==> src/rtl/mem_req_arbiter_if.sv <==
// ============================================================================
// mem_req_arbiter_if : fetch/data request ports and single-outstanding bridge
//                      port bundled for mem_req_arbiter
// Revision: 1.0
// ============================================================================
`default_nettype none

interface mem_req_arbiter_if #(
  parameter int ADDR_WIDTH = 32,
  parameter int DATA_WIDTH = 32
);
  logic                  i_valid;
  logic [ADDR_WIDTH-1:0] i_addr;
  logic                  i_ready;
  logic [DATA_WIDTH-1:0] i_rdata;

  logic                  d_valid;
  logic                  d_write;
  logic [ADDR_WIDTH-1:0] d_addr;
  logic [DATA_WIDTH-1:0] d_wdata;
  logic                  d_ready;
  logic [DATA_WIDTH-1:0] d_rdata;

  logic                  m_valid;
  logic                  m_write;
  logic [ADDR_WIDTH-1:0] m_addr;
  logic [DATA_WIDTH-1:0] m_wdata;
  logic                  m_ready;
  logic [DATA_WIDTH-1:0] m_rdata;

  logic [1:0]            grant;
  logic                  busy;

  // Arbiter side: serves the CPU ports and masters the bridge.
  modport master (
    input  i_valid, i_addr, d_valid, d_write, d_addr, d_wdata, m_ready, m_rdata,
    output i_ready, i_rdata, d_ready, d_rdata,
           m_valid, m_write, m_addr, m_wdata, grant, busy
  );

  modport slave (
    output i_valid, i_addr, d_valid, d_write, d_addr, d_wdata, m_ready, m_rdata,
    input  i_ready, i_rdata, d_ready, d_rdata,
           m_valid, m_write, m_addr, m_wdata, grant, busy
  );
endinterface

`default_nettype wire

==> src/rtl/mem_req_arbiter.sv <==
// ============================================================================
// mem_req_arbiter : two-port (fetch/data) arbiter onto one AXI-lite bridge,
//                   one transaction outstanding. Define ARB_RR_EN for
//                   round-robin arbitration; default is data-first priority.
// Revision: 1.0
// ============================================================================
`default_nettype none

module mem_req_arbiter #(
  parameter int ADDR_WIDTH = 32,
  parameter int DATA_WIDTH = 32
) (
  input  wire logic          clk,
  input  wire logic          rstn,
  mem_req_arbiter_if.master  bus
);

  typedef enum logic [1:0] {
    S_IDLE  = 2'd0,
    S_ISSUE = 2'd1,
    S_WAIT  = 2'd2,
    S_DONE  = 2'd3
  } state_t;

  state_t                r_state;
  logic                  r_m_valid;
  logic                  r_m_write;
  logic [ADDR_WIDTH-1:0] r_m_addr;
  logic [DATA_WIDTH-1:0] r_m_wdata;
  logic                  r_i_ready;
  logic                  r_d_ready;
  logic [DATA_WIDTH-1:0] r_i_rdata;
  logic [DATA_WIDTH-1:0] r_d_rdata;
  logic [1:0]            r_grant;
  logic                  r_busy;

  logic                  w_pick_i;
  logic                  w_pick_d;

`ifdef ARB_RR_EN
  // Set when the data port owned the previous transaction.
  logic                  r_last_data;
  assign w_pick_d = bus.d_valid & (~bus.i_valid | ~r_last_data);
`else
  assign w_pick_d = bus.d_valid;
`endif
  assign w_pick_i = bus.i_valid & ~w_pick_d;

  always_ff @(posedge clk or negedge rstn) begin
    if (!rstn) begin
      r_state     <= S_IDLE;
      r_m_valid   <= 1'b0;
      r_m_write   <= 1'b0;
      r_m_addr    <= '0;
      r_m_wdata   <= '0;
      r_i_ready   <= 1'b0;
      r_d_ready   <= 1'b0;
      r_i_rdata   <= '0;
      r_d_rdata   <= '0;
      r_grant     <= 2'b00;
      r_busy      <= 1'b0;
`ifdef ARB_RR_EN
      r_last_data <= 1'b1;
`endif
    end else begin
      r_m_valid <= 1'b0;
      r_i_ready <= 1'b0;
      r_d_ready <= 1'b0;
      case (r_state)
        S_IDLE: begin
          if (w_pick_i || w_pick_d) begin
            r_grant   <= {w_pick_d, w_pick_i};
            r_m_write <= w_pick_d & bus.d_write;
            r_m_addr  <= w_pick_d ? bus.d_addr : bus.i_addr;
            r_m_wdata <= w_pick_d ? bus.d_wdata : '0;
            r_m_valid <= 1'b1;
            r_busy    <= 1'b1;
            r_state   <= S_ISSUE;
          end
        end
        S_ISSUE: r_state <= S_WAIT;
        S_WAIT: begin
          if (bus.m_ready) begin
            if (r_grant[0]) begin
              r_i_rdata <= bus.m_rdata;
              r_i_ready <= 1'b1;
            end else begin
              if (!r_m_write) r_d_rdata <= bus.m_rdata;
              r_d_ready <= 1'b1;
            end
            r_state <= S_DONE;
          end
        end
        S_DONE: begin
          r_grant <= 2'b00;
          r_busy  <= 1'b0;
          r_state <= S_IDLE;
`ifdef ARB_RR_EN
          r_last_data <= r_grant[1];
`endif
        end
        default: r_state <= S_IDLE;
      endcase
    end
  end

  assign bus.m_valid = r_m_valid;
  assign bus.m_write = r_m_write;
  assign bus.m_addr  = r_m_addr;
  assign bus.m_wdata = r_m_wdata;
  assign bus.i_ready = r_i_ready;
  assign bus.d_ready = r_d_ready;
  assign bus.i_rdata = r_i_rdata;
  assign bus.d_rdata = r_d_rdata;
  assign bus.grant   = r_grant;
  assign bus.busy    = r_busy;

endmodule

`default_nettype wire
==> src/flat_wrapper.sv <==
// flat-port wrapper written by rule: the top's interface ports become plain ports
module mem_req_arbiter_flat 
#(
  parameter int ADDR_WIDTH = 32,
  parameter int DATA_WIDTH = 32
)
  (clk, rstn, bus_i_valid, bus_i_addr, bus_d_valid, bus_d_write, bus_d_addr, bus_d_wdata, bus_m_ready, bus_m_rdata, bus_i_ready, bus_i_rdata, bus_d_ready, bus_d_rdata, bus_m_valid, bus_m_write, bus_m_addr, bus_m_wdata, bus_grant, bus_busy);
  mem_req_arbiter_if #(.ADDR_WIDTH(ADDR_WIDTH), .DATA_WIDTH(DATA_WIDTH)) bus_i ();
  input  wire logic clk;
  input  wire logic rstn;
  input wire logic [$bits(bus_i.i_valid)-1:0] bus_i_valid;
  input wire logic [$bits(bus_i.i_addr)-1:0] bus_i_addr;
  input wire logic [$bits(bus_i.d_valid)-1:0] bus_d_valid;
  input wire logic [$bits(bus_i.d_write)-1:0] bus_d_write;
  input wire logic [$bits(bus_i.d_addr)-1:0] bus_d_addr;
  input wire logic [$bits(bus_i.d_wdata)-1:0] bus_d_wdata;
  input wire logic [$bits(bus_i.m_ready)-1:0] bus_m_ready;
  input wire logic [$bits(bus_i.m_rdata)-1:0] bus_m_rdata;
  output wire logic [$bits(bus_i.i_ready)-1:0] bus_i_ready;
  output wire logic [$bits(bus_i.i_rdata)-1:0] bus_i_rdata;
  output wire logic [$bits(bus_i.d_ready)-1:0] bus_d_ready;
  output wire logic [$bits(bus_i.d_rdata)-1:0] bus_d_rdata;
  output wire logic [$bits(bus_i.m_valid)-1:0] bus_m_valid;
  output wire logic [$bits(bus_i.m_write)-1:0] bus_m_write;
  output wire logic [$bits(bus_i.m_addr)-1:0] bus_m_addr;
  output wire logic [$bits(bus_i.m_wdata)-1:0] bus_m_wdata;
  output wire logic [$bits(bus_i.grant)-1:0] bus_grant;
  output wire logic [$bits(bus_i.busy)-1:0] bus_busy;
  assign bus_i.i_valid = bus_i_valid;
  assign bus_i.i_addr = bus_i_addr;
  assign bus_i.d_valid = bus_d_valid;
  assign bus_i.d_write = bus_d_write;
  assign bus_i.d_addr = bus_d_addr;
  assign bus_i.d_wdata = bus_d_wdata;
  assign bus_i.m_ready = bus_m_ready;
  assign bus_i.m_rdata = bus_m_rdata;
  assign bus_i_ready = bus_i.i_ready;
  assign bus_i_rdata = bus_i.i_rdata;
  assign bus_d_ready = bus_i.d_ready;
  assign bus_d_rdata = bus_i.d_rdata;
  assign bus_m_valid = bus_i.m_valid;
  assign bus_m_write = bus_i.m_write;
  assign bus_m_addr = bus_i.m_addr;
  assign bus_m_wdata = bus_i.m_wdata;
  assign bus_grant = bus_i.grant;
  assign bus_busy = bus_i.busy;
  mem_req_arbiter #(.ADDR_WIDTH(ADDR_WIDTH), .DATA_WIDTH(DATA_WIDTH)) u_core (.clk(clk), .rstn(rstn), .bus(bus_i));
endmodule
==> config.mk <==
export PLATFORM = ihp-sg13g2
export DESIGN_NAME = mem_req_arbiter_flat
export DESIGN_NICKNAME = d
export VERILOG_FILES = /design/src/rtl/mem_req_arbiter_if.sv /design/src/rtl/mem_req_arbiter.sv /design/src/flat_wrapper.sv
export SDC_FILE = /design/constraint.sdc
export NUM_CORES = 1
export LEC_CHECK = 0
export BUFFER_PORTS_ARGS = -buffer_cell sg13g2_buf_4
export CORE_MARGIN = 20
export CORE_UTILIZATION = 32
export CTS_CLUSTER_DIAMETER = 150
export DETAILED_ROUTE_END_ITERATION = 10
export SLEW_MARGIN = 15
export SYNTH_ARGS = -nofsm -noshare
export SYNTH_HDL_FRONTEND = slang
export SYNTH_SLANG_ARGS = --single-unit
==> constraint.sdc <==
create_clock -name clk -period 1.4 [get_ports clk]
set_input_delay 0.28 -clock clk [delete_from_list [all_inputs] [get_ports clk]]
set_output_delay 0.28 -clock clk [all_outputs]
set_load 0.01 [all_outputs]
==> ihp-sg13g2_excerpts/config.mk <==
# Excerpt of ihp-sg13g2/config.mk
# A value set with ?= is a default, which the design's own settings replace.
export DONT_USE_CELLS += \
sg13g2_lgcp_1 \
sg13g2_sighold \
sg13g2_slgcp_1 \
sg13g2_dfrbp_2
export IO_PLACER_V ?= Metal2
export IO_PLACER_H ?= Metal3
export CORE_MARGIN ?= 17.5
export PLACE_DENSITY ?= 0.65
export MIN_ROUTING_LAYER    ?= Metal2
export MAX_ROUTING_LAYER    ?= Metal5
==> ihp-sg13g2_excerpts/tech.lef <==
# Excerpt of ihp-sg13g2/lef/sg13g2_tech.lef
LAYER Metal1
  TYPE ROUTING ;
  DIRECTION HORIZONTAL ;
  PITCH 0.42 ;
  WIDTH 0.16 ;
END Metal1
LAYER Metal2
  TYPE ROUTING ;
  DIRECTION VERTICAL ;
  PITCH 0.48 ;
  WIDTH 0.20 ;
END Metal2
LAYER Metal3
  TYPE ROUTING ;
  DIRECTION HORIZONTAL ;
  PITCH 0.42 ;
  WIDTH 0.20 ;
END Metal3
LAYER Metal4
  TYPE ROUTING ;
  DIRECTION VERTICAL ;
  PITCH 0.48 ;
  WIDTH 0.20 ;
END Metal4
LAYER Metal5
  TYPE ROUTING ;
  DIRECTION HORIZONTAL ;
  PITCH 0.42 ;
  WIDTH 0.20 ;
END Metal5
# Excerpt of ihp-sg13g2/lef/sg13g2_stdcell.lef
SITE CoreSite
  CLASS CORE ;
  SIZE 0.48 BY 3.78 ;
END CoreSite
==> ihp-sg13g2_excerpts/setRC.tcl <==
# Excerpt of ihp-sg13g2/setRC.tcl
# Resistance in kohm and capacitance in pF, per um of wire. Final timing uses extracted values instead.
set_layer_rc -layer Metal2 -resistance 2.53519E-03 -capacitance 1.69121E-04
set_layer_rc -layer Metal3 -resistance 1.54329E-03 -capacitance 1.82832E-04
set_layer_rc -layer Metal4 -resistance 6.31424E-04 -capacitance 1.66454E-04
set_layer_rc -layer Metal5 -resistance 6.84051E-04 -capacitance 8.57431E-05
set_wire_rc -signal -resistance 2.07259E-03 -capacitance 1.73072E-04
set_wire_rc -clock -resistance 2.48603E-03 -capacitance 1.44812E-04
==> ihp-sg13g2_excerpts/cells.lib <==
/* An excerpt, not the whole library; the values are those that the flow read. Cells: for some kinds
   of gate, the type with the most instances after synthesis. Some cells of the worst setup path
   after synthesis are included. Some of that path's arcs have their delay table, in full. Where
   several tables fit an arc's edges, the slowest sets its delay; tables that set no delay on this
   path are left out. The other tables are samples, cut to their first index points. Everything else
   is left out. */
/* ihp-sg13g2/lib/sg13g2_stdcell_typ_1p20V_25C.lib */
library (sg13g2_stdcell_typ_1p20V_25C) {
  delay_model : table_lookup;
  capacitive_load_unit (1,pf);
  leakage_power_unit : "1pW";
  time_unit : "1ns";
  voltage_unit : "1V";
  nom_temperature : 25;
  nom_voltage : 1.2;
  operating_conditions (sg13g2_stdcell_typ_1p20V_25C) {
    process : 1;
    temperature : 25;
    voltage : 1.2;
  }
  lu_table_template (TIMING_DELAY_7x7ds1) {
    variable_1 : input_net_transition;
    variable_2 : total_output_net_capacitance;
  }
  power_lut_template (passive_POWER_7x1ds1) {
    variable_1 : input_transition_time;
  }
  cell (sg13g2_buf_8) {
    area : 23.5872;
    pin (X) {
      direction : "output";
      function : "A";
      timing () {
        related_pin : "A";
        timing_sense : positive_unate;
        timing_type : combinational;
        cell_rise (TIMING_DELAY_7x7ds1) {
          index_1 ("0.0186, 0.0966, 0.174, 0.3294, 0.6408, 1.263, 2.5074");
          index_2 ("0.001, 0.1872, 0.312, 0.5184, 0.864, 1.44, 2.4");
          values ( \
            "0.0558704, 0.128711, 0.172578, 0.244419, 0.365035, 0.565099, 0.898737", \
            "0.0936785, 0.167695, 0.211413, 0.283443, 0.403843, 0.604508, 0.938082", \
            "0.118276, 0.194256, 0.23788, 0.309986, 0.430223, 0.630608, 0.964049", \
            "0.153844, 0.234287, 0.277558, 0.348997, 0.468887, 0.668695, 1.00243", \
            "0.202884, 0.292883, 0.335451, 0.406911, 0.526009, 0.725633, 1.05896", \
            "0.269509, 0.377137, 0.419155, 0.489546, 0.608051, 0.806617, 1.13888", \
            "0.359444, 0.487487, 0.536873, 0.606497, 0.725066, 0.923544, 1.25452" \
          );
        }
      }
    }
    pin (A) {
      direction : "input";
      capacitance : 0.00856578;
    }
  }
  cell (sg13g2_dfrbpq_1) {
    area : 48.9888;
    cell_leakage_power : 510.516;
    pin (Q) {
      direction : "output";
      function : "IQ";
      timing () {
        related_pin : "CLK";
        timing_sense : non_unate;
        timing_type : rising_edge;
        cell_fall (TIMING_DELAY_7x7ds1) {
          index_1 ("0.0186, 0.0966, 0.174, 0.3294, 0.6408, 1.263, 2.5074");
          index_2 ("0.001, 0.0234, 0.039, 0.0648, 0.108, 0.18, 0.3");
          values ( \
            "0.154285, 0.209118, 0.243731, 0.300859, 0.396453, 0.555453, 0.820278", \
            "0.191894, 0.246853, 0.281603, 0.338701, 0.434144, 0.593605, 0.857955", \
            "0.217177, 0.272107, 0.306819, 0.363899, 0.459339, 0.618299, 0.883161", \
            "0.253708, 0.308658, 0.343414, 0.400468, 0.495945, 0.654813, 0.919667", \
            "0.304544, 0.359502, 0.394272, 0.451322, 0.546755, 0.705678, 0.97054", \
            "0.373717, 0.428682, 0.463415, 0.520528, 0.615938, 0.774976, 1.03977", \
            "0.460282, 0.51517, 0.549932, 0.607023, 0.702482, 0.861511, 1.12629" \
          );
        }
      }
    }
    pin (CLK) {
      direction : "input";
      capacitance : 0.00276968;
      internal_power () {
        rise_power (passive_POWER_7x1ds1) {
          index_1 ("0.0186, 0.0966");
          values ( \
            "0.0110468, 0.0106605" \
          );
        }
      }
    }
    pin (D) {
      direction : "input";
      capacitance : 0.00141962;
    }
    pin (RESET_B) {
      direction : "input";
      capacitance : 0.00508666;
    }
    ff (IQ,IQN) {
      clear : "RESET_B'";
      clocked_on : "CLK";
      next_state : "D";
    }
  }
  cell (sg13g2_inv_1) {
    area : 5.4432;
    cell_leakage_power : 63.0032;
    pin (Y) {
      direction : "output";
      function : "!(A)";
    }
    pin (A) {
      direction : "input";
      capacitance : 0.00286745;
    }
  }
  cell (sg13g2_mux2_1) {
    area : 18.144;
    cell_leakage_power : 246.339;
    pin (X) {
      direction : "output";
      function : "(!S*A0)+(S*A1)";
      timing () {
        related_pin : "S";
        timing_sense : negative_unate;
        timing_type : combinational;
        when : "(A0 * !A1)";
        cell_fall (TIMING_DELAY_7x7ds1) {
          index_1 ("0.0186, 0.0966, 0.174, 0.3294, 0.6408, 1.263, 2.5074");
          index_2 ("0.001, 0.0234, 0.039, 0.0648, 0.108, 0.18, 0.3");
          values ( \
            "0.138607, 0.204684, 0.240811, 0.299048, 0.395457, 0.555442, 0.821987", \
            "0.171992, 0.237997, 0.274246, 0.332492, 0.428918, 0.58914, 0.855724", \
            "0.193266, 0.259153, 0.295551, 0.353757, 0.450214, 0.610351, 0.876965", \
            "0.223782, 0.289763, 0.326061, 0.384371, 0.480781, 0.640974, 0.90745", \
            "0.268417, 0.334422, 0.370815, 0.429111, 0.525507, 0.685743, 0.952196", \
            "0.330238, 0.396961, 0.433315, 0.491585, 0.588106, 0.748273, 1.01484", \
            "0.412935, 0.481315, 0.517845, 0.576458, 0.672935, 0.833431, 1.0999" \
          );
        }
      }
    }
    pin (A0) {
      direction : "input";
      capacitance : 0.00278055;
    }
    pin (A1) {
      direction : "input";
      capacitance : 0.00288461;
    }
    pin (S) {
      direction : "input";
      capacitance : 0.00505031;
    }
  }
  cell (sg13g2_o21ai_1) {
    area : 9.072;
    cell_leakage_power : 126.64;
    pin (Y) {
      direction : "output";
      function : "!((A1+A2)*B1)";
    }
    pin (A1) {
      direction : "input";
      capacitance : 0.00337155;
    }
    pin (A2) {
      direction : "input";
      capacitance : 0.0033406;
    }
    pin (B1) {
      direction : "input";
      capacitance : 0.00320963;
    }
  }
}
### Cells and area after synthesis, for the excerpt's cell types

Cells by type:

| cell type | number | area (µm²) |
|---|---|---|
| dfrbpq_1 | 137 | 6711.5 |
| mux2_1 | 126 | 2286.1 |
| o21ai_1 | 34 | 308.4 |
| inv_1 | 34 | 185.1 |
| buf_8 | 4 | 94.3 |
| types not in the excerpt (16) | 79 | 791.0 |
| all cells | 414 | 10376.5 |

### Worst setup path after synthesis, arc by arc

Ideal clock, no wire load.

| launch | value |
|---|---|
| kind | register -> register |
| clock arrival at the launching flip-flop | 0.0000 ns |

Arcs:

| cell type | timing arc | edges | input transition (ns) | fanout | load capacitance (pF) | cell delay (ns) |
|---|---|---|---|---|---|---|
| dfrbpq_1 | CLK to Q | rise to fall | 0.0000 | 1 | 0.0168 | 0.1839 |
| buf_16 | A to X | fall to fall | 0.0597 | 9 | 0.0278 | 0.0874 |
| nand3b_1 | A_N to Y | fall to fall | 0.0226 | 4 | 0.0140 | 0.1578 |
| nor3_2 | C to Y | fall to rise | 0.1403 | 5 | 0.0363 | 0.2491 |
| buf_8 | A to X | rise to rise | 0.2651 | 10 | 0.0510 | 0.1602 |
| mux2_1 | S to X | rise to fall | 0.0486 | 1 | 0.0014 | 0.1527 |

| end of the path | value |
|---|---|
| arrival | 0.9912 ns |
| data required time | 1.2782 ns |
| slack | 0.2870 ns |

==> impl_results.md <==
- Status: finished, violations left
- Failing checks: max-fanout violations
- Gates resized, CTS repair: 0
- First-pass GRT wire length: between 30 and 40 mm
- Cell row count: between 40 and 50
- Antenna cells: 0
- RePlAce Congestion: 0.601
- Slew HR: between 90% and 100%
- Post-Syn Instances: roughly 410
- Bufs on Longest Clock Path: 3
- Final worst slack: 0.167 ns
- Layout cell share with drive strength beyond 1: between 40% and 50%
- Hold/Removal Path Class: input port to flop
- Full die area: 48400 um^2
- Largest area contributor in the netlist: dfrbpq_1
- Die width: 220 um
- Final Hold Viols: 0
- Routed Antenna Nets: 0
- Synthesized flop and latch total: about 140
- Via count of the first global-routing pass: about 5k
- Pre-CTS setup slack: between 0.07 and 0.08 ns
- Post-synth net total: between 500 and 600
- TritonCTS clock tree: done
- I/O Pins: around 270
- Max_cap viols: 0
- Period utilization: between 80% and 90%
- Leakage power: 1.12 uW
- Distinct cells, synth: 21
- PD cells: about 1200 nW/um^2
- Largest family of logic cells by synthesized area: multiplexers
- Largest net degree at the start of global routing: 17
- Synth Cell Area: 10400 um^2
- Synth Warn #: 1
- Final net count: ~900
- Worst setup EP type: flop
- Hpwl dp: between 20 and 25 mm
- DRC viols: 0
- CP Max Fanout: 8
- Worst Path Required: roughly 1.7 ns
- Via count: approximately 4.3k
- Via/cell ratio: between 5 and 6
- Yosys top cell area share: 64.7%
- Max Clk Rate: about 0.8 GHz
- Gr usage total: approximately 7.3%
- TritonCTS buffer count: just under 50
- Clock root cell: buf_8
- Critical path class: flop to flop
- TritonRoute pass-1 iters: 6
- CTS sink count: 137
- Later-pin clock latency in the skew report: 0.37 ns
- Starting Density: between 30% and 40%
- Reg clk slew, reported paths: roughly 0.02 ns
- Final Critical Period: approximately 1.2 ns
- Synth area leaders: dfrbpq_1, mux2_1, o21ai_1
- XOR/XNOR share of the synthesized area: 0.140%
- Post-synthesis simple-gate area fraction: 4.07%
- Antenna violations before repair: 0
- Area grow syn2layout: 54.7%
- Hold Buf Count CTS: 0
- Die height: between 200 and 250 um
- CP arrival: 1.48 ns
- H-tree depth: 5
- WL final: 26.5 mm
- Count of pins over their slew limit: 0
- Compound-cell area share of the yosys netlist: under 10%
- Clock skew: between 0.009 and 0.01 ns
- Port Buffers: ~270
- WL/cell: 34.3 um
- Post-synthesis sequential area ratio: approximately two thirds
- Most used DFF post-synth: dfrbpq_1
- Detailed Route Iter0 Violations: 94
- Mux contribution to synthesized area: ~22%
- Grt total ovfl: 0
- Startpoint Class: flop
- Most common cell in the netlist: dfrbpq_1
- Worst Max-Slew Pin Slew: between 0.2 and 0.25 ns
- Post-synthesis area per instance: around 25 um^2
- Setup TNS: 0 ns
- Worst vdd ir: 10300 uV
- Core area: 31200 um^2
- Tapcells: 0
- Max-fanout violation count: 1
- Commonest cells post-synth: dfrbpq_1, mux2_1, inv_1, o21ai_1, nand3_1
- Post-CTS setup buffer count: 0
- Endpoints failing setup: 0
- RSZ-0062 raised after global routing: false
flip-flops by register name (all words and copies together) (netlist names):
signal and flops:
u_core.bus.m_addr 32, u_core.bus.d_ready 1, u_core.bus.grant 2, u_core.r_state 2
u_core.bus.m_write 1, u_core.bus.i_ready 1, u_core.bus.m_valid 1, u_core.bus.m_wdata 32
u_core.bus.i_rdata 32, u_core.bus.d_rdata 32, u_core.bus.busy 1
logic make-up (layout without fill, tap and decap cells):
kind of cell    after synthesis  after routing
buf+inv                      63            423
simple gates                 46             46
mux                         128            128
compound gates               39             39
xor+xnor                      1              1
flops                       137            137
worst max-delay path, stage by stage (launching register included):
cell and delay, ns:
dfrbpq_1 0.25, nand3b_1 0.24, nor2_1 0.16, buf_8 0.13, buf_2 0.15, mux2_1 0.19
through the flow:
step	util, %	instances	total power [uW]	hold slack [ns]	instance area (um^2)
2_1_floorplan	-	414	10700	0.301	10400
3_3_place_gp	46.4	716	13800	0.293	14500
3_5_place_dp	46.4	716	13900	0.295	14500
4_1_cts	51.4	774	18700	0.0611	16000
5_1_grt	51.4	774	19400	0.0549	16000
6_report	51.4	774	18600	0.0822	16000
cell type report:
| cell class | count | area, um^2 |
|---|---|---|
| inverter | 34 | 185 |
| multi-input combinational | 214 | 3130 |
| clock inverter | 9 | 49.0 |
| sequential | 137 | 6710 |
| timing repair buffer | 331 | 4470 |
| clock buffer | 49 | 1500 |
| fill | 1644 | 15200 |
layout by cell type, fill, tap and decap left out:
| cell | instances |
|---|---|
| buf_4 | 270 |
| dfrbpq_1 | 137 |
| mux2_1 | 126 |
| inv_1 | 43 |
| buf_1 | 42 |
| buf_8 | 38 |
| o21ai_1 | 34 |
| nand3_1 | 33 |
| buf_16 | 16 |
| buf_2 | 14 |
| nor2_1 | 4 |
| nand2b_1 | 3 |
| nand3b_1 | 2 |
| a21oi_1 | 2 |
| a21o_1 | 2 |
| mux2_2 | 2 |
| nor2b_2 | 1 |
| nor3_2 | 1 |
| xor2_1 | 1 |
| nor2b_1 | 1 |
| nand2_1 | 1 |
| a22oi_1 | 1 |
per-layer routing:
metal / GRT usage [%] / routed length [um] / vias to the layer above
Metal4: 0 / 94 / 0
Metal2: 16.5 / 13100 / 2020
Metal5: 0 / 0 / -
Metal3: 13.2 / 13400 / 24
Metal1: - / - / 2254
worst paths after layout:
| kind | from | endpoint | slack, ns | cells past startpoint |
|---|---|---|---|---|
| worst max-delay path | u_core.r_state[1] | u_core.bus.i_rdata[27] | 0.17 | 5 |
| worst min-delay path | bus_d_wdata[14] | u_core.bus.m_wdata[14] | 0.08 | 3 |
| worst max register to register | u_core.r_state[1] | u_core.bus.i_rdata[27] | 0.17 | 5 |
| worst min register to register | u_core.bus.m_wdata[27] | u_core.bus.m_wdata[27] | 0.30 | 2 |
| max in group asynchronous | rstn | u_core.bus.m_wdata[27] | 0.78 | 3 |
| min in group asynchronous | rstn | u_core.bus.m_addr[31] | 0.26 | 2 |
report_power, final:
part           internal (uW)  total, uW  switching (uW)
combinational           3200       5150            1940
sequential              7890       8630             740
clock                   3400       4800            1400
Note: power is estimated with default switching activity, not from simulation.
